===== config.mk =====
export PLATFORM = ihp-sg13g2
export DESIGN_NAME = fp_addsub_issue_ctrl
export DESIGN_NICKNAME = d
export VERILOG_FILES = /design/src/rtl/fp_cluster_pkg.sv /design/src/rtl/valid_tag_delay.sv /design/src/rtl/fp_addsub_issue_ctrl.sv
export SDC_FILE = /design/constraint.sdc
export NUM_CORES = 1
export LEC_CHECK = 0
export BUFFER_PORTS_ARGS = -buffer_cell sg13g2_buf_2
export CAP_MARGIN = 20
export CORE_AREA = 20 20 190 193
export CTS_BUF_LIST = sg13g2_buf_16
export CTS_CLUSTER_DIAMETER = 30
export CTS_CLUSTER_SIZE = 6
export DETAILED_ROUTE_END_ITERATION = 10
export DIE_AREA = 0 0 210 213
export HOLD_SLACK_MARGIN = 0.02
export SLEW_MARGIN = 10
export SYNTH_ARGS = -nofsm -noshare
export SYNTH_HDL_FRONTEND = slang
export SYNTH_SLANG_ARGS = --single-unit

===== constraint.sdc =====
create_clock -name clk -period 1.78 [get_ports clk]
set_input_delay 0.445 -clock clk [delete_from_list [all_inputs] [get_ports clk]]
set_output_delay 0.445 -clock clk [all_outputs]
set_load 0.05 [all_outputs]

===== src/rtl/fp_cluster_pkg.sv =====
`default_nettype none
// ============================================================================
//  Module      : fp_cluster_pkg
//  Description : Shared constants and FSM encodings for the FP add/sub
//                cluster (issue controller and adder wrapper).
//  Revision    : 1.0 - initial release
// ============================================================================
package fp_cluster_pkg;

  // IEEE-754 single precision operand width
  localparam int FP_WIDTH = 32;

  // Cycles from registered adder operands to wrapper result valid
  localparam int DEFAULT_ADD_LATENCY = 4;

  // Issue controller states
  typedef enum logic [1:0] {
    ST_IDLE  = 2'd0,
    ST_ISSUE = 2'd1,
    ST_DRAIN = 2'd2,
    ST_DONE  = 2'd3
  } issue_state_t;

endpackage
`default_nettype wire


===== src/rtl/valid_tag_delay.sv =====
`default_nettype none
// ============================================================================
//  Module      : valid_tag_delay
//  Description : DEPTH-stage shift line of {valid, tag} pairs with synchronous
//                clear. Reports whether anything is still in flight ahead of
//                the final stage so the owner can tell when the line drains.
//  Revision    : 1.0 - initial release
// ============================================================================
module valid_tag_delay #(
  parameter int DEPTH = 5,   // must be >= 2
  parameter int TAG_W = 10
) (
  input  logic             clk,
  input  logic             rst,
  input  logic             shift_en,
  input  logic             in_valid,
  input  logic [TAG_W-1:0] in_tag,
  output logic             pending,
  output logic             out_valid,
  output logic [TAG_W-1:0] out_tag
);

  logic [DEPTH-1:0] stage_valid;
  logic [TAG_W-1:0] stage_tag [DEPTH];

  // Shift the line one stage per enabled cycle, inserting at stage 0
  always_ff @(posedge clk) begin
    if (rst) begin
      stage_valid <= '0;
      for (int i = 0; i < DEPTH; i++) begin
        stage_tag[i] <= '0;
      end
    end else if (shift_en) begin
      stage_valid  <= {stage_valid[DEPTH-2:0], in_valid};
      stage_tag[0] <= in_tag;
      for (int i = 1; i < DEPTH; i++) begin
        stage_tag[i] <= stage_tag[i-1];
      end
    end
  end

  // Anything not yet in the last stage means the line will not be empty next cycle
  assign pending   = |stage_valid[DEPTH-2:0];
  assign out_valid = stage_valid[DEPTH-1];
  assign out_tag   = stage_tag[DEPTH-1];

endmodule
`default_nettype wire


===== src/rtl/fp_addsub_issue_ctrl.sv =====
`default_nettype none
// ============================================================================
//  Module      : fp_addsub_issue_ctrl
//  Description : Issue stage for the FP adder/subtractor. Pulls vec_len
//                operand pairs jointly from two ready/valid streams, drives
//                registered adder operands, and tracks each issued pair
//                through a latency-matched token line so res_strobe fires
//                exactly when that pair's result is valid.
//                Optional macro FP_ISSUE_STATS_EN adds the stall_cycles port.
//  Revision    : 1.0 - initial release
// ============================================================================
module fp_addsub_issue_ctrl
  import fp_cluster_pkg::*;
#(
  parameter int ADD_LATENCY = DEFAULT_ADD_LATENCY,  // must be >= 1
  parameter int LEN_W       = 10
) (
  input  logic                clk,
  input  logic                rst,
  input  logic                start,
  input  logic [LEN_W-1:0]    vec_len,
  input  logic                op_in,
  input  logic                a_valid,
  input  logic [FP_WIDTH-1:0] a_data,
  output logic                a_ready,
  input  logic                b_valid,
  input  logic [FP_WIDTH-1:0] b_data,
  output logic                b_ready,
  output logic [FP_WIDTH-1:0] add_A,
  output logic [FP_WIDTH-1:0] add_B,
  output logic                add_op,
  output logic                add_ce,
  output logic                res_strobe,
  output logic [LEN_W-1:0]    res_index,
  output logic                busy,
  output logic                done
`ifdef FP_ISSUE_STATS_EN
  ,
  output logic [15:0]         stall_cycles
`endif
);

  // One stage per adder pipeline cycle plus the operand register stage
  localparam int TOKEN_DEPTH = ADD_LATENCY + 1;

  issue_state_t     state;
  issue_state_t     state_nxt;
  logic [LEN_W-1:0] len_q;
  logic [LEN_W-1:0] count_q;
  logic             start_accept;
  logic             fire;
  logic             last_fire;
  logic             token_pending;
  logic             in_issue;

  assign in_issue     = (state == ST_ISSUE);
  assign start_accept = (state == ST_IDLE) && start;
  assign fire         = in_issue && a_valid && b_valid;
  assign last_fire    = fire && (count_q == (len_q - 1'b1));

  // State register
  always_ff @(posedge clk) begin
    if (rst) begin
      state <= ST_IDLE;
    end else begin
      state <= state_nxt;
    end
  end

  // Next-state logic; DRAIN leaves when the final token sits in the last stage
  always_comb begin
    state_nxt = state;
    case (state)
      ST_IDLE: begin
        if (start) begin
          state_nxt = (vec_len != '0) ? ST_ISSUE : ST_DONE;
        end
      end
      ST_ISSUE: begin
        if (last_fire) begin
          state_nxt = ST_DRAIN;
        end
      end
      ST_DRAIN: begin
        if (!token_pending) begin
          state_nxt = ST_DONE;
        end
      end
      ST_DONE: begin
        state_nxt = ST_IDLE;
      end
      default: begin
        state_nxt = ST_IDLE;
      end
    endcase
  end

  // Handshake and status outputs decoded from state
  always_comb begin
    a_ready = in_issue && b_valid;
    b_ready = in_issue && a_valid;
    busy    = (state != ST_IDLE);
    add_ce  = (state != ST_IDLE);
    done    = (state == ST_DONE);
  end

  // Vector length and operation captured at an accepted start
  always_ff @(posedge clk) begin
    if (rst) begin
      len_q  <= '0;
      add_op <= 1'b0;
    end else if (start_accept) begin
      len_q  <= vec_len;
      add_op <= op_in;
    end
  end

  // Element counter: index of the next pair to issue
  always_ff @(posedge clk) begin
    if (rst || start_accept) begin
      count_q <= '0;
    end else if (fire) begin
      count_q <= count_q + 1'b1;
    end
  end

  // Operand registers load on fire and otherwise hold
  always_ff @(posedge clk) begin
    if (rst) begin
      add_A <= '0;
      add_B <= '0;
    end else if (fire) begin
      add_A <= a_data;
      add_B <= b_data;
    end
  end

  // Token line: bubbles insert zero tags so res_index stays clean between results
  valid_tag_delay #(
    .DEPTH (TOKEN_DEPTH),
    .TAG_W (LEN_W)
  ) u_token_line (
    .clk       (clk),
    .rst       (rst),
    .shift_en  (busy),
    .in_valid  (fire),
    .in_tag    (fire ? count_q : '0),
    .pending   (token_pending),
    .out_valid (res_strobe),
    .out_tag   (res_index)
  );

`ifdef FP_ISSUE_STATS_EN
  // Count ISSUE cycles that did not fire; saturating, held until the next start
  always_ff @(posedge clk) begin
    if (rst || start_accept) begin
      stall_cycles <= '0;
    end else if (in_issue && !fire && (stall_cycles != 16'hFFFF)) begin
      stall_cycles <= stall_cycles + 16'd1;
    end
  end
`endif

endmodule
`default_nettype wire


Yosys cells after proc, flatten, opt, wreduce, memory -nomap -nowiden
Memories as Yosys holds them, arrays and structs flattened.
Cells that the tools add are included.
{"block": "totals", "mem_bits_rw": 50, "n_memories": 1, "inputBits": 80, "output_inout_bits": 81, "wordCells": 49, "ff_bits": 92}
{"block": "classes", "add_sub_neg": 2, "eq_ne": 7, "mux": 16, "reduce_logical": 11, "n_bitwise": 5}
{"memory": "u_token_line.stage_tag", "words": 5, "word_bits": 10, "rd": 5, "rd_clocked_by_memory_dff": 0, "wr": 5, "line_no": "valid_tag_delay.sv:24", "source": "logic [TAG_W-1:0] stage_tag [DEPTH];"}
{"cell": "$mux 10", "n": 6}
{"cell": "$add 10x1->10 const B", "n": 1}
{"cell": "$eq 10x10->1", "n": 1}
{"cell": "$reduce_bool 10->1", "n": 1}
{"cell": "$sub 10x1->10 const B", "n": 1}
{"cell": "$mux 2", "n": 4}
{"cell": "$pmux 2 s4", "n": 1}
{"cell": "$ne 2x2->1 const B", "n": 3}
{"cell": "$logic_and 1x1->1", "n": 5}
{"cell": "$mux 1", "n": 5}
{"cell": "$or 1x1->1", "n": 5}
{"cell": "$eq 2x2->1 const B", "n": 2}
{"cell": "$reduce_or 4->1", "n": 1}
{"cell": "$reduce_and 3->1", "n": 1}
{"cell": "$eq 2x1->1 const B", "n": 1}
{"cell": "$logic_not 2->1", "n": 1}
{"cell": "$reduce_bool 2->1", "n": 1}
{"cell": "$logic_or 1x1->1", "n": 1}

Longest topological paths before layout
Gate-level depths: netlist of the first run.
{"block": "depth", "depth_word": 6, "depth_mapped": 9, "depth_no_buf": 6}

Modules after synthesis
A second synthesis of the first run with hierarchy kept.
{"block": "hier_totals", "cells_unflattened": 689, "hier_area_um2": 12181.8}
{"module": "fp_addsub_issue_ctrl", "cells_per_inst": 439, "instances": 1, "area_each_um2": 7292.0, "seq_area_each_um2": 4262.0}
{"module": "valid_tag_delay", "cells_per_inst": 250, "instances": 1, "area_each_um2": 4889.8, "seq_area_each_um2": 2694.4}

Least setup slack after synthesis of the first run
No wires, ideal clock.
{"block": "synth_timing", "path_type": "register -> output", "startpoint": "register state[1]", "endpoint": "output port busy", "slack_ns": 0.347, "required_time_ns": 1.335, "arrival_ns": 0.988, "path_buffers": 3, "stages_incl_launch_ff": 6, "path_cell_list": "dfrbpq_1 buf_8 nor2_1 inv_1 buf_1 buf_1"}
{"block": "synth_via", "elab_chain_len": 1}
{"element": "start, declared", "line_no": "fp_addsub_issue_ctrl.sv:46", "source": "issue_state_t state;"}
{"element": "start signal, assigned", "line_no": "fp_addsub_issue_ctrl.sv:66", "source": "state <= state_nxt;"}
{"element": "$reduce_bool 2->1"}
{"element": "end, declared", "line_no": "fp_addsub_issue_ctrl.sv:35", "source": "output logic busy,"}
No other way between the ends.

Worst setup path in the final report of the first run
{"block": "layout_timing", "startpoint": "register state[0]", "endpoint": "output port a_ready"}
{"block": "layout_via", "elab_chain_len": 2}
{"element": "$eq 2x1->1", "line_no": "fp_addsub_issue_ctrl.sv:56", "source": "assign in_issue = (state == ST_ISSUE);"}
{"element": "$logic_and 1x1->1", "line_no": "fp_addsub_issue_ctrl.sv:100", "source": "a_ready = in_issue && b_valid;"}
{"element": "end, declared", "line_no": "fp_addsub_issue_ctrl.sv:25", "source": "output logic a_ready,"}
No other way between the ends.

==> results of run 1 <==
[logic make-up after synthesis]
logic type             after synthesis  share of synthesized area (%)
XOR/XNOR                            15                           1.92
flip-flops                         142                           61.3
AO/OA/AOI/OAI                      139                           11.3
other                                1                         0.0640
AND/OR/NAND/NOR                    306                           20.7
buffers and inverters               56                           3.76
multiplexers                         6                          0.960
[tightest hold or removal path, cell delays in order (launching register included)]
cell	delay (ps)
sg13g2_dfrbpq_1	170
sg13g2_nand2_1	30
sg13g2_a21oi_1	50
[placed cells by master, fill, tap and decap left out]
cell type        count
sg13g2_dfrbpq_1    142
sg13g2_xnor2_1       7
sg13g2_o21ai_1       6
sg13g2_or3_1         3
sg13g2_a22oi_1      10
sg13g2_nand3_1       4
sg13g2_mux2_1        6
sg13g2_nor2b_2       1
sg13g2_tiehi       142
sg13g2_nand2_1     246
sg13g2_buf_4         2
sg13g2_or4_1         1
sg13g2_nor4_1        8
sg13g2_nor2b_1       5
sg13g2_nor2_1       22
sg13g2_nand2b_1      2
sg13g2_inv_1        17
sg13g2_nand4_1       3
sg13g2_nor2_2        1
sg13g2_and4_1        2
sg13g2_and2_1        7
sg13g2_a21oi_1     123
sg13g2_xor2_1        8
sg13g2_buf_2       164
sg13g2_buf_1        61
sg13g2_nand3b_1      1
sg13g2_buf_16       49
[stage by stage]
stage,utilization (%),instance area (um2)
global placement,48.3,13900
global route,56.3,16200
CTS,56.3,16200
floorplan,-,12400
finish,56.3,16200
detailed placement,48.3,13900
[worst paths after layout]
check / cells after the start / slack (ps) / endpoint
max: 3 / 340 / a_ready
min: 2 / 290 / u_token_line.stage_tag[4][7]
max reg2reg: 7 / 350 / add_A[17]
min reg2reg: 2 / 290 / u_token_line.stage_tag[4][7]
[sequential cells by signal, summed over array words and instances, names as in the netlist]
| signal | cells |
|---|---|
| add_A | 32 |
| count_q | 10 |
| u_token_line.stage_valid | 5 |
| add_op | 1 |
| add_B | 32 |
| len_q | 10 |
| u_token_line.stage_tag | 50 |
| state | 2 |
[report_power, final]
part           switching [mW]  total (mW)  internal [mW]
clock network            1.36        5.37           4.00
registers              0.0246        4.44           4.41
logic                   0.321       0.475          0.154
total                    1.71        10.3           8.57
[area by class of cell]
| type | instances | area, um2 |
|---|---|---|
| repair buffers | 227 | 1960 |
| clock buffers | 49 | 2220 |
| inverters | 3 | 16.3 |
| fillers | 1585 | 12600 |
| tie cells | 142 | 1030 |
| flip-flops and latches | 142 | 6960 |
| multi-input cells | 466 | 3950 |
| clock inverters | 14 | 76.2 |
[routing by layer]
layer	share of wire [%]	vias to the layer above	GRT usage [%]
Metal5	0	-	0
Metal4	0.43	0	0.0804
Metal3	44	17	11.3
Metal2	56	2238	17.8
Metal1	-	2909	-
==> impl_table.tex, run 1 <==
\begin{tabular}{lr}
\hline
Metric & Value \\
\hline
\multicolumn{2}{l}{\textbf{Detailed routing}} \\
Average via count per standard cell & 4.95 \\
Mean routed wirelength per cell & 22.3 um \\
Antenna Violating Nets Remaining & 0 \\
Detailed-route DRC error count & 0 \\
Routed via count & 5164 \\
Pre-antenna DRT Iters & 4 \\
Detailed-routed wire length on Metal4 & 99 um \\
Number of design-rule violations left by the first detailed-router iteration & 157 \\
Routed Wire Length & 23200 um \\
Wire length on Metal3 & 10200 um \\
Routed Metal2 length & 13000 um \\
\multicolumn{2}{l}{\textbf{CTS}} \\
Number of buffers created by CTS & 49 \\
Total clock sinks & 142 \\
CTS clock-pin slew for the worst setup and hold paths & 20 ps \\
Clock Root Buffer & sg13g2\_buf\_16 \\
CTS hold repair buffers & 0 \\
Clk Latency, worst-skew pair & 280 ps \\
Post-CTS Repair Setup Buffers & 0 \\
Gates resized, CTS repair & 0 \\
TritonCTS clock tree & built \\
Clock Path Buffers & 3 \\
CTS HTree Levels & 5 \\
\multicolumn{2}{l}{\textbf{Yosys}} \\
Leading cell types by count after synthesis & sg13g2\_nand2\_1, sg13g2\_dfrbpq\_1, sg13g2\_a21oi\_1 \\
Yosys reg bits & 142 \\
Post-synth top area cell & sg13g2\_dfrbpq\_1 \\
Post-synthesis instance area & 0.0113 mm2 \\
Prevailing post-synth register cell & sg13g2\_dfrbpq\_1 \\
Library cells used by synthesis & 26 \\
Synthesized netlist cell count & 665 \\
Post-synth top area share & 61.3\% \\
Fraction of the yosys area taken by sequential cells & 61.3\% \\
Post-Synthesis Mean Instance Area & 17.1 um2 \\
Synth top area cells & sg13g2\_dfrbpq\_1, sg13g2\_nand2\_1, sg13g2\_a21oi\_1 \\
Count of synthesis-stage warnings from yosys & 1 \\
Dominant cell by count in the synthesized netlist & sg13g2\_nand2\_1 \\
\multicolumn{2}{l}{\textbf{Placement}} \\
Detailed placement HPWL & 18200 um \\
PortBufs & 160 \\
Placed Cells & 980 \\
Post-placement worst setup slack & 130 ps \\
Global placer's final weighted congestion & 0.566 \\
\multicolumn{2}{l}{\textbf{Hold path}} \\
Worst hold path type & reg2reg \\
HP Start & u\_token\_line.stage\_tag[4][7] \\
\multicolumn{2}{l}{\textbf{Run status}} \\
Violations in the final reports & max-fanout violations \\
Outcome & finished, violations left \\
\multicolumn{2}{l}{\textbf{Die}} \\
Die outline height & 213 um \\
Row Count & 45 \\
Initial core utilization & 39.4\% \\
Die Outline Area & 0.0447 mm2 \\
Number of top-level design ports & 161 \\
Core area & 0.0288 mm2 \\
Tap Count & 0 \\
Die Span X & 210 um \\
\multicolumn{2}{l}{\textbf{Worst setup path}} \\
Buffers plus inverters on the worst setup path & 1 \\
Data required time at the worst endpoint & 1330 ps \\
Startpoint kind of the worst setup timing path & flop \\
Largest stage delay on the critical path & 200 ps \\
Critical Path AT & 1000 ps \\
CP startpoint & state[0] \\
Dominant delay contributor by cell family on the critical path & simple AND/OR/NAND/NOR gates \\
Highest-delay cell along the critical path & sg13g2\_dfrbpq\_1 \\
Critical R2R Launch & state[0] \\
Type of destination of the critical path & output pin \\
Start-to-end type of the worst setup path & reg2out \\
Crit-path cells & nor2b\_2 > and2\_1 > buf\_2 \\
Critical Path Fanout Max & 6 \\
\multicolumn{2}{l}{\textbf{Timing}} \\
RSZ-0062 raised after global routing & false \\
Hold\_ws & 289 ps \\
Number of max-fanout violations in the final report & 1 \\
Worst slew slack as a fraction of its limit & 92.1\% \\
Worst-case setup margin in the final layout & 336 ps \\
Number of hold-slack violations in the final timing report & 0 \\
Fraction of the cycle the final worst path needs & 81.1\% \\
Post-Route Skew & 3.56 ps \\
Fin crit period & 1440 ps \\
Setup\_tns & 0 ps \\
Max Slew Vio Count & 0 \\
Slew @ Worst Pin & 198 ps \\
Peak clock frequency supported by timing & 0.693 GHz \\
Final setup vio count & 0 \\
\multicolumn{2}{l}{\textbf{Global route}} \\
Antenna violations before repair & 0 \\
Leftover overflow at the end of global routing & 0 \\
Number of global-route vias before repair & 5630 \\
First-pass GRT wire length & 36900 um \\
Pin count of the biggest net entering global routing & 17 \\
Overall track demand over capacity in global routing & 7.09\% \\
\multicolumn{2}{l}{\textbf{Finish}} \\
Final antenna diode count & 0 \\
Final layout net count & 1111 \\
Fraction of layout cells with a size suffix above 1 & 20.8\% \\
Count of non-filler cells in the finished layout & 1043 \\
Layout area overhead & 43.0\% \\
\multicolumn{2}{l}{\textbf{Power and ir drop}} \\
Pwr/cell area & 634 mW/mm2 \\
Leakage & 892 nW \\
Total chip power & 10.3 mW \\
VDD IR-drop max & 7.43 mV \\
\multicolumn{2}{l}{\textbf{Run}} \\
Number of max-cap violations & 0 \\
\hline
\end{tabular}
Note: power is estimated with default switching activity, not from simulation.
==> inputs of run 2 (changes only) <==
Clock period 1.78 ns to 1.45 ns, I/O delays scaled along.
==> run 2 against run 1 <==
  * Highest routed layer unchanged
  * Sequential power up 23%
  * Largest cell class unchanged
  * Critical endpoint is now b_ready
  * Via count up 1.4%
  * The run still ends with max-fanout violations unresolved
  * Register-to-register slack worse by 150 ps
  * Die area unchanged
==> impl_table.tex, run 2 (synthesis gave the netlist of run 1 again) <==
\begin{tabular}{lr}
\hline
Metric & Value \\
\hline
\multicolumn{2}{l}{\textbf{CTS}} \\
Total clock sinks & 142 (unchanged) \\
CTS HTree Levels & 5 (unchanged) \\
Clk Latency, worst-skew pair & 280 ps (about the same) \\
Clock Root Buffer & sg13g2\_buf\_16 \\
Gates resized, CTS repair & 0 (unchanged) \\
Number of buffers created by CTS & 49 (unchanged) \\
CTS clock-pin slew for the worst setup and hold paths & 20 ps (about the same) \\
Clock Path Buffers & 3 (unchanged) \\
CTS hold repair buffers & 0 (unchanged) \\
Post-CTS Repair Setup Buffers & 0 (unchanged) \\
TritonCTS clock tree & built \\
\multicolumn{2}{l}{\textbf{Die}} \\
Initial core utilization & 39.4\% (unchanged) \\
Tap Count & 0 (unchanged) \\
Die Span X & 210 um (unchanged) \\
Number of top-level design ports & 161 (unchanged) \\
Die outline height & 213 um (unchanged) \\
Die Outline Area & 0.0447 mm2 (unchanged) \\
Row Count & 45 (unchanged) \\
Core area & 0.0288 mm2 (unchanged) \\
\multicolumn{2}{l}{\textbf{Worst setup path}} \\
Register-to-register path setup slack & 200 ps (-150 ps) \\
Critical Path AT & 980 ps (-20 ps) \\
Startpoint kind of the worst setup timing path & flop \\
Largest stage delay on the critical path & 210 ps (about the same) \\
Buffers plus inverters on the worst setup path & 1 (unchanged) \\
Data required time at the worst endpoint & 1090 ps (-240 ps) \\
Type of destination of the critical path & output pin \\
Start-to-end type of the worst setup path & reg2out \\
Highest-delay cell along the critical path & sg13g2\_dfrbpq\_1 \\
Crit-path cells & nor2b\_2 > and2\_1 > buf\_2 \\
Stages on the worst setup path & 3 (unchanged) \\
Depth of the most critical reg-to-reg path & 6 (-1) \\
Critical Path Fanout Max & 6 (unchanged) \\
Dominant delay contributor by cell family on the critical path & simple AND/OR/NAND/NOR gates \\
\multicolumn{2}{l}{\textbf{Timing}} \\
Max Slew Vio Count & 0 (unchanged) \\
RSZ-0062 raised after global routing & false \\
Fin crit period & 1350 ps \\
Setup\_tns & 0 ps (unchanged) \\
Number of max-fanout violations in the final report & 1 (unchanged) \\
Slew @ Worst Pin & 190 ps (-8.33 ps) \\
Worst-case setup margin in the final layout & 105 ps (-232 ps) \\
Worst slew slack as a fraction of its limit & 92.4\% (+0.33 points) \\
Peak clock frequency supported by timing & 0.743 GHz \\
Final setup vio count & 0 (unchanged) \\
Post-Route Skew & 2.84 ps (-0.719 ps) \\
Fraction of the cycle the final worst path needs & 92.8\% \\
Number of hold-slack violations in the final timing report & 0 (unchanged) \\
\multicolumn{2}{l}{\textbf{Power and ir drop}} \\
Pwr/cell area & 772 mW/mm2 (+22\%) \\
Switch Pwr & 2.10 mW (+23\%) \\
Leakage & 884 nW (-0.86\%) \\
Cell Int Power & 10.5 mW (+23\%) \\
Sw frac & 16.6\% (+0.021 points) \\
VDD IR-drop max & 6.36 mV (-14\%) \\
Sequential cell fraction of total power & 43.1\% (about the same) \\
Total chip power & 12.6 mW (+23\%) \\
Share of total power in combinational logic & 4.7\% (about the same) \\
Clock group share of total power & 52.2\% (about the same) \\
\multicolumn{2}{l}{\textbf{Detailed routing}} \\
Routed Wire Length & 23300 um (about the same) \\
Number of design-rule violations left by the first detailed-router iteration & 154 (-1.9\%) \\
Mean routed wirelength per cell & 22.1 um (-0.95\%) \\
Average via count per standard cell & 4.97 (+0.37\%) \\
Routed via count & 5238 (+1.4\%) \\
Antenna Violating Nets Remaining & 0 (unchanged) \\
Detailed-route DRC error count & 0 (unchanged) \\
Pre-antenna DRT Iters & 6 (+2) \\
\multicolumn{2}{l}{\textbf{Global route}} \\
Leftover overflow at the end of global routing & 0 (unchanged) \\
Pin count of the biggest net entering global routing & 17 (unchanged) \\
Number of global-route vias before repair & 5582 (-0.85\%) \\
Antenna violations before repair & 0 (unchanged) \\
First-pass GRT wire length & 36700 um (-0.64\%) \\
Overall track demand over capacity in global routing & 7.16\% (+0.068 points) \\
\multicolumn{2}{l}{\textbf{Placement}} \\
Total cell area at the placement stage & 0.0141 mm2 (+1.2\%) \\
Global placer's final weighted congestion & 0.566 (about the same) \\
Post-placement worst setup slack & 69.9 ps (-60.4 ps) \\
PortBufs & 160 (unchanged) \\
Detailed placement HPWL & 18100 um (-0.22\%) \\
\multicolumn{2}{l}{\textbf{Finish}} \\
Leading registers by flop count & u\_token\_line.stage\_tag: 50 flops, add\_A: 32 flops, add\_B: 32 flops \\
Final layout net count & 1122 (+0.99\%) \\
Register area & 0.00696 mm2 (unchanged) \\
Most common library cell in the layout ignoring fill and taps & sg13g2\_nand2\_1 \\
Final antenna diode count & 0 (unchanged) \\
Cell area after layout & 0.0164 mm2 (+1.0\%) \\
Largest register FFs & 50 (unchanged) \\
Fraction of layout cells with a size suffix above 1 & 21.3\% (+0.45 points) \\
Number of fill cells in the layout & 1593 (+0.50\%) \\
Most used cells in the layout excluding fill and tap cells & sg13g2\_nand2\_1, sg13g2\_buf\_2, sg13g2\_dfrbpq\_1, sg13g2\_tiehi, sg13g2\_a21oi\_1 \\
Utilization of the core after routing & 56.8\% (+0.57 points) \\
Layout area overhead & 44.4\% \\
Multi-input gate area in the final layout & 0.00395 mm2 (unchanged) \\
Register containing the most flip-flops in the final layout & u\_token\_line.stage\_tag \\
\multicolumn{2}{l}{\textbf{Run}} \\
Number of max-cap violations & 0 (unchanged) \\
\multicolumn{2}{l}{\textbf{Hold path}} \\
Worst hold path type & in2reg \\
Hold depth & 3 (+1) \\
\multicolumn{2}{l}{\textbf{Run status}} \\
Outcome & finished, violations left \\
Violations in the final reports & max-fanout violations \\
\hline
\end{tabular}
run 2: routing by layer:
| layer | global-route usage (%) | routed length (um) | share of wire [%] |
|---|---|---|---|
| Metal2 | 18.2 | 12800 | 55 |
| Metal3 | 11.2 | 10200 | 44 |
| Metal4 | 0 | 260 | 1.1 |
| Metal5 | 0 | 0 | 0 |
run 2: worst min-delay path: stages:
cell	delay [ps]
sg13g2_buf_2	60
sg13g2_nand2_1	30
sg13g2_a21oi_1	40
run 2: cell type report:
class	count	area share, %
clock inverters	14	0.465
inverters	3	0.0997
flip-flops and latches	142	42.5
repair buffers	238	13.0
tie cells	142	6.29
multi-input cells	466	24.1
clock buffers	49	13.6
run 2: power by group through the flow:
stage / combinational (mW) / clock [mW] / sequential (mW)
3_3_place_gp: 0.595 / 0 / 5.48
5_1_grt: 0.669 / 6.87 / 5.45
2_1_floorplan: 0.278 / 0 / 5.56
3_5_place_dp: 0.598 / 0 / 5.48
4_1_cts: 0.602 / 6.67 / 5.45
6_report: 0.599 / 6.60 / 5.44
run 2: stage by stage:
stage	hold slack [ps]	std cells
after CTS	219	1054
after detailed placement	283	991
after floorplan	273	806
final	243	1054
after global routing	220	1054
after global placement	282	991
run 2: path summary, 6_finish.rpt:
path                                   to                         start
max                               b_ready                      state[0]
min                             add_A[19]                    a_data[19]
max reg2reg                    count_q[9]                      state[0]
min reg2reg  u_token_line.stage_tag[2][2]  u_token_line.stage_tag[2][2]
==> inputs of run 3 (changes only) <==
Clock period 1.45 ns to 1.49 ns, I/O delays scaled along.
==> run 3 against run 2 <==
  * The flow still finishes with violations (max-fanout violations)
  * Flip-flop and latch count stayed put
  * Sequential share of layout area is essentially flat
  * Critical path depth unchanged
  * Routed wire length decreased by 0.35%
  * Non-clock buffer count is the same
  * Global-route usage down 0.10 points
  * Sequential power is 3% lower
  * Combinational power is 3% lower
  * Via count shrank 0.92%
  * Register-to-register slack better by 30 ps
  * Highest routed layer is now Metal5
==> impl_table.tex, run 3 (synthesis gave the netlist of run 1 again) <==
\begin{tabular}{lr}
\hline
Metric & Value \\
\hline
\multicolumn{2}{l}{\textbf{Worst setup path}} \\
Register-to-register path setup slack & 230 ps (+30 ps) \\
Depth of the most critical reg-to-reg path & 6 (unchanged) \\
Terminus of the critical flop-to-flop path & count\_q[9] \\
Crit-path cells & nor2b\_2 > and2\_1 > buf\_2 \\
Critical Path Fanout Max & 5 (-1) \\
Critical R2R Launch & state[0] \\
Startpoint kind of the worst setup timing path & flop \\
Data required time at the worst endpoint & 1120 ps (+30 ps) \\
End of the critical path & b\_ready \\
Largest stage delay on the critical path & 220 ps (about the same) \\
Start-to-end type of the worst setup path & reg2out \\
CP startpoint & state[0] \\
Highest-delay cell along the critical path & sg13g2\_dfrbpq\_1 \\
Type of destination of the critical path & output pin \\
Critical Path AT & 980 ps (about the same) \\
\multicolumn{2}{l}{\textbf{Finish}} \\
Fraction of layout cells with a size suffix above 1 & 21.3\% (+0.095 points) \\
Largest register FFs & 50 (unchanged) \\
Final antenna diode count & 0 (unchanged) \\
Count of non-filler cells in the finished layout & 1054 (unchanged) \\
Leading registers by flop count & u\_token\_line.stage\_tag: 50 flops, add\_A: 32 flops, add\_B: 32 flops \\
Register containing the most flip-flops in the final layout & u\_token\_line.stage\_tag \\
Layout area overhead & 44.4\% (about the same) \\
Most used cells in the layout excluding fill and tap cells & sg13g2\_nand2\_1, sg13g2\_buf\_2, sg13g2\_dfrbpq\_1, sg13g2\_tiehi, sg13g2\_a21oi\_1 \\
Final layout net count & 1122 (unchanged) \\
Number of fill cells in the layout & 1575 (-1.1\%) \\
Most common library cell in the layout ignoring fill and taps & sg13g2\_nand2\_1 \\
\multicolumn{2}{l}{\textbf{Timing}} \\
Worst slew slack as a fraction of its limit & 92.3\% (-0.11 points) \\
Fraction of the cycle the final worst path needs & 91.1\% \\
Fin crit period & 1360 ps \\
Slew @ Worst Pin & 193 ps (+2.77 ps) \\
Max Slew Vio Count & 0 (unchanged) \\
Peak clock frequency supported by timing & 0.737 GHz \\
Number of hold-slack violations in the final timing report & 0 (unchanged) \\
Setup\_tns & 0 ps (unchanged) \\
RSZ-0062 raised after global routing & false \\
Final setup vio count & 0 (unchanged) \\
Number of max-fanout violations in the final report & 1 (unchanged) \\
Post-Route Skew & 6.44 ps (+3.60 ps) \\
\multicolumn{2}{l}{\textbf{Placement}} \\
PortBufs & 160 (unchanged) \\
Global placer's final weighted congestion & 0.568 (+0.37\%) \\
Detailed placement HPWL & 18100 um (-0.34\%) \\
Placed Cells & 991 (unchanged) \\
\multicolumn{2}{l}{\textbf{Run status}} \\
Violations in the final reports & max-fanout violations \\
Outcome & finished, violations left \\
\multicolumn{2}{l}{\textbf{Hold path}} \\
Worst hold path type & in2reg \\
\multicolumn{2}{l}{\textbf{Run}} \\
Number of max-cap violations & 0 (unchanged) \\
\multicolumn{2}{l}{\textbf{Power and ir drop}} \\
Switch Pwr & 2.04 mW (-3.1\%) \\
Sw frac & 16.6\% (-0.061 points) \\
Pwr/cell area & 751 mW/mm2 (-2.7\%) \\
VDD IR-drop max & 24.8 mV (+290\%) \\
Leakage & 886 nW (+0.14\%) \\
Clock group share of total power & 52.1\% (about the same) \\
Share of total power in combinational logic & 4.7\% (about the same) \\
Cell Int Power & 10.3 mW (-2.7\%) \\
Sequential cell fraction of total power & 43.1\% (about the same) \\
\multicolumn{2}{l}{\textbf{Detailed routing}} \\
Mean routed wirelength per cell & 22.0 um (-0.35\%) \\
Routed via count & 5190 (-0.92\%) \\
Wire length on Metal3 & 9870 um (-2.8\%) \\
Detailed-route DRC error count & 0 (unchanged) \\
Average via count per standard cell & 4.92 (-0.92\%) \\
Pre-antenna DRT Iters & 4 (-2) \\
Antenna Violating Nets Remaining & 0 (unchanged) \\
Detailed-routed wire length on Metal4 & 109 um (-58\%) \\
Routed Wire Length & 23200 um (-0.35\%) \\
Number of design-rule violations left by the first detailed-router iteration & 167 (+8.4\%) \\
Routed Metal2 length & 13200 um (+2.7\%) \\
\multicolumn{2}{l}{\textbf{Global route}} \\
First-pass GRT wire length & 36500 um (-0.37\%) \\
Antenna violations before repair & 0 (unchanged) \\
Number of global-route vias before repair & 5394 (-3.4\%) \\
Leftover overflow at the end of global routing & 0 (unchanged) \\
Overall track demand over capacity in global routing & 7.05\% (-0.10 points) \\
Pin count of the biggest net entering global routing & 17 (unchanged) \\
\multicolumn{2}{l}{\textbf{Die}} \\
Die Span X & 210 um (unchanged) \\
Number of top-level design ports & 161 (unchanged) \\
Tap Count & 0 (unchanged) \\
Initial core utilization & 39.4\% (unchanged) \\
Die Outline Area & 0.0447 mm2 (unchanged) \\
Core area & 0.0288 mm2 (unchanged) \\
Row Count & 45 (unchanged) \\
Die outline height & 213 um (unchanged) \\
\multicolumn{2}{l}{\textbf{CTS}} \\
Clock Path Buffers & 3 (unchanged) \\
Clock Root Buffer & sg13g2\_buf\_16 \\
CTS HTree Levels & 5 (unchanged) \\
CTS hold repair buffers & 0 (unchanged) \\
Post-CTS Repair Setup Buffers & 0 (unchanged) \\
Total clock sinks & 142 (unchanged) \\
Clk Latency, worst-skew pair & 280 ps (about the same) \\
Number of buffers created by CTS & 49 (unchanged) \\
CTS clock-pin slew for the worst setup and hold paths & 20 ps (about the same) \\
Gates resized, CTS repair & 2 (+2) \\
TritonCTS clock tree & built \\
\hline
\end{tabular}
run 3: area by class of cell:
class	count	area, um2	share of cell area (%)
sequential	142	6960	42.5
multi-input combinational	466	3960	24.2
clock buffer	49	2220	13.6
timing repair buffer	238	2120	12.9
tie	142	1030	6.29
clock inverter	14	76.2	0.465
inverter	3	18.1	0.111
run 3: power by group through the flow:
stage | clock network, mW | logic [mW] | registers, mW
detailed placement | 0 | 0.583 | 5.33
CTS | 6.49 | 0.586 | 5.30
floorplan | 0 | 0.270 | 5.41
finish | 6.41 | 0.584 | 5.30
global route | 6.68 | 0.651 | 5.30
global placement | 0 | 0.579 | 5.33
run 3: worst min-delay path by stage:
stage	start	to	slack, ps	depth (start not counted)
2_1_floorplan	u_token_line.stage_tag[1][0]	u_token_line.stage_tag[1][0]	270	2
3_3_place_gp	u_token_line.stage_tag[4][4]	u_token_line.stage_tag[4][4]	280	2
3_5_place_dp	u_token_line.stage_tag[4][5]	u_token_line.stage_tag[4][5]	280	2
4_1_cts	b_data[20]	add_B[20]	230	3
5_1_grt	b_data[5]	add_B[5]	230	3
6_report	b_data[17]	add_B[17]	260	3
run 3: worst max-delay path: cells and delay by family, from the launching register on:
kind | cells | cell delay (ps)
buf+inv | 1 | 160
flops | 1 | 220
simple gates | 2 | 320
run 3: per-layer routing:
metal / global-route usage [%] / share of wire [%] / vias to the layer above
Metal2: 18.2 / 57 / 2238
Metal3: 10.8 / 43 / 29
Metal1: - / - / 2921
Metal5: 0 / 0.013 / -
Metal4: 0 / 0.47 / 2
run 3: through the flow:
stage | total power, mW | hold WS [ps] | setup WS, ps | utilization (%) | instance area (um2)
floorplan | 5.68 | 273 | 130 | - | 12400
global placement | 5.91 | 280 | 123 | 48.8 | 14100
detailed placement | 5.92 | 283 | 92.1 | 48.8 | 14100
CTS | 12.4 | 231 | 90.4 | 56.8 | 16400
global route | 12.6 | 234 | 38.6 | 56.8 | 16400
finish | 12.3 | 260 | 133 | 56.8 | 16400
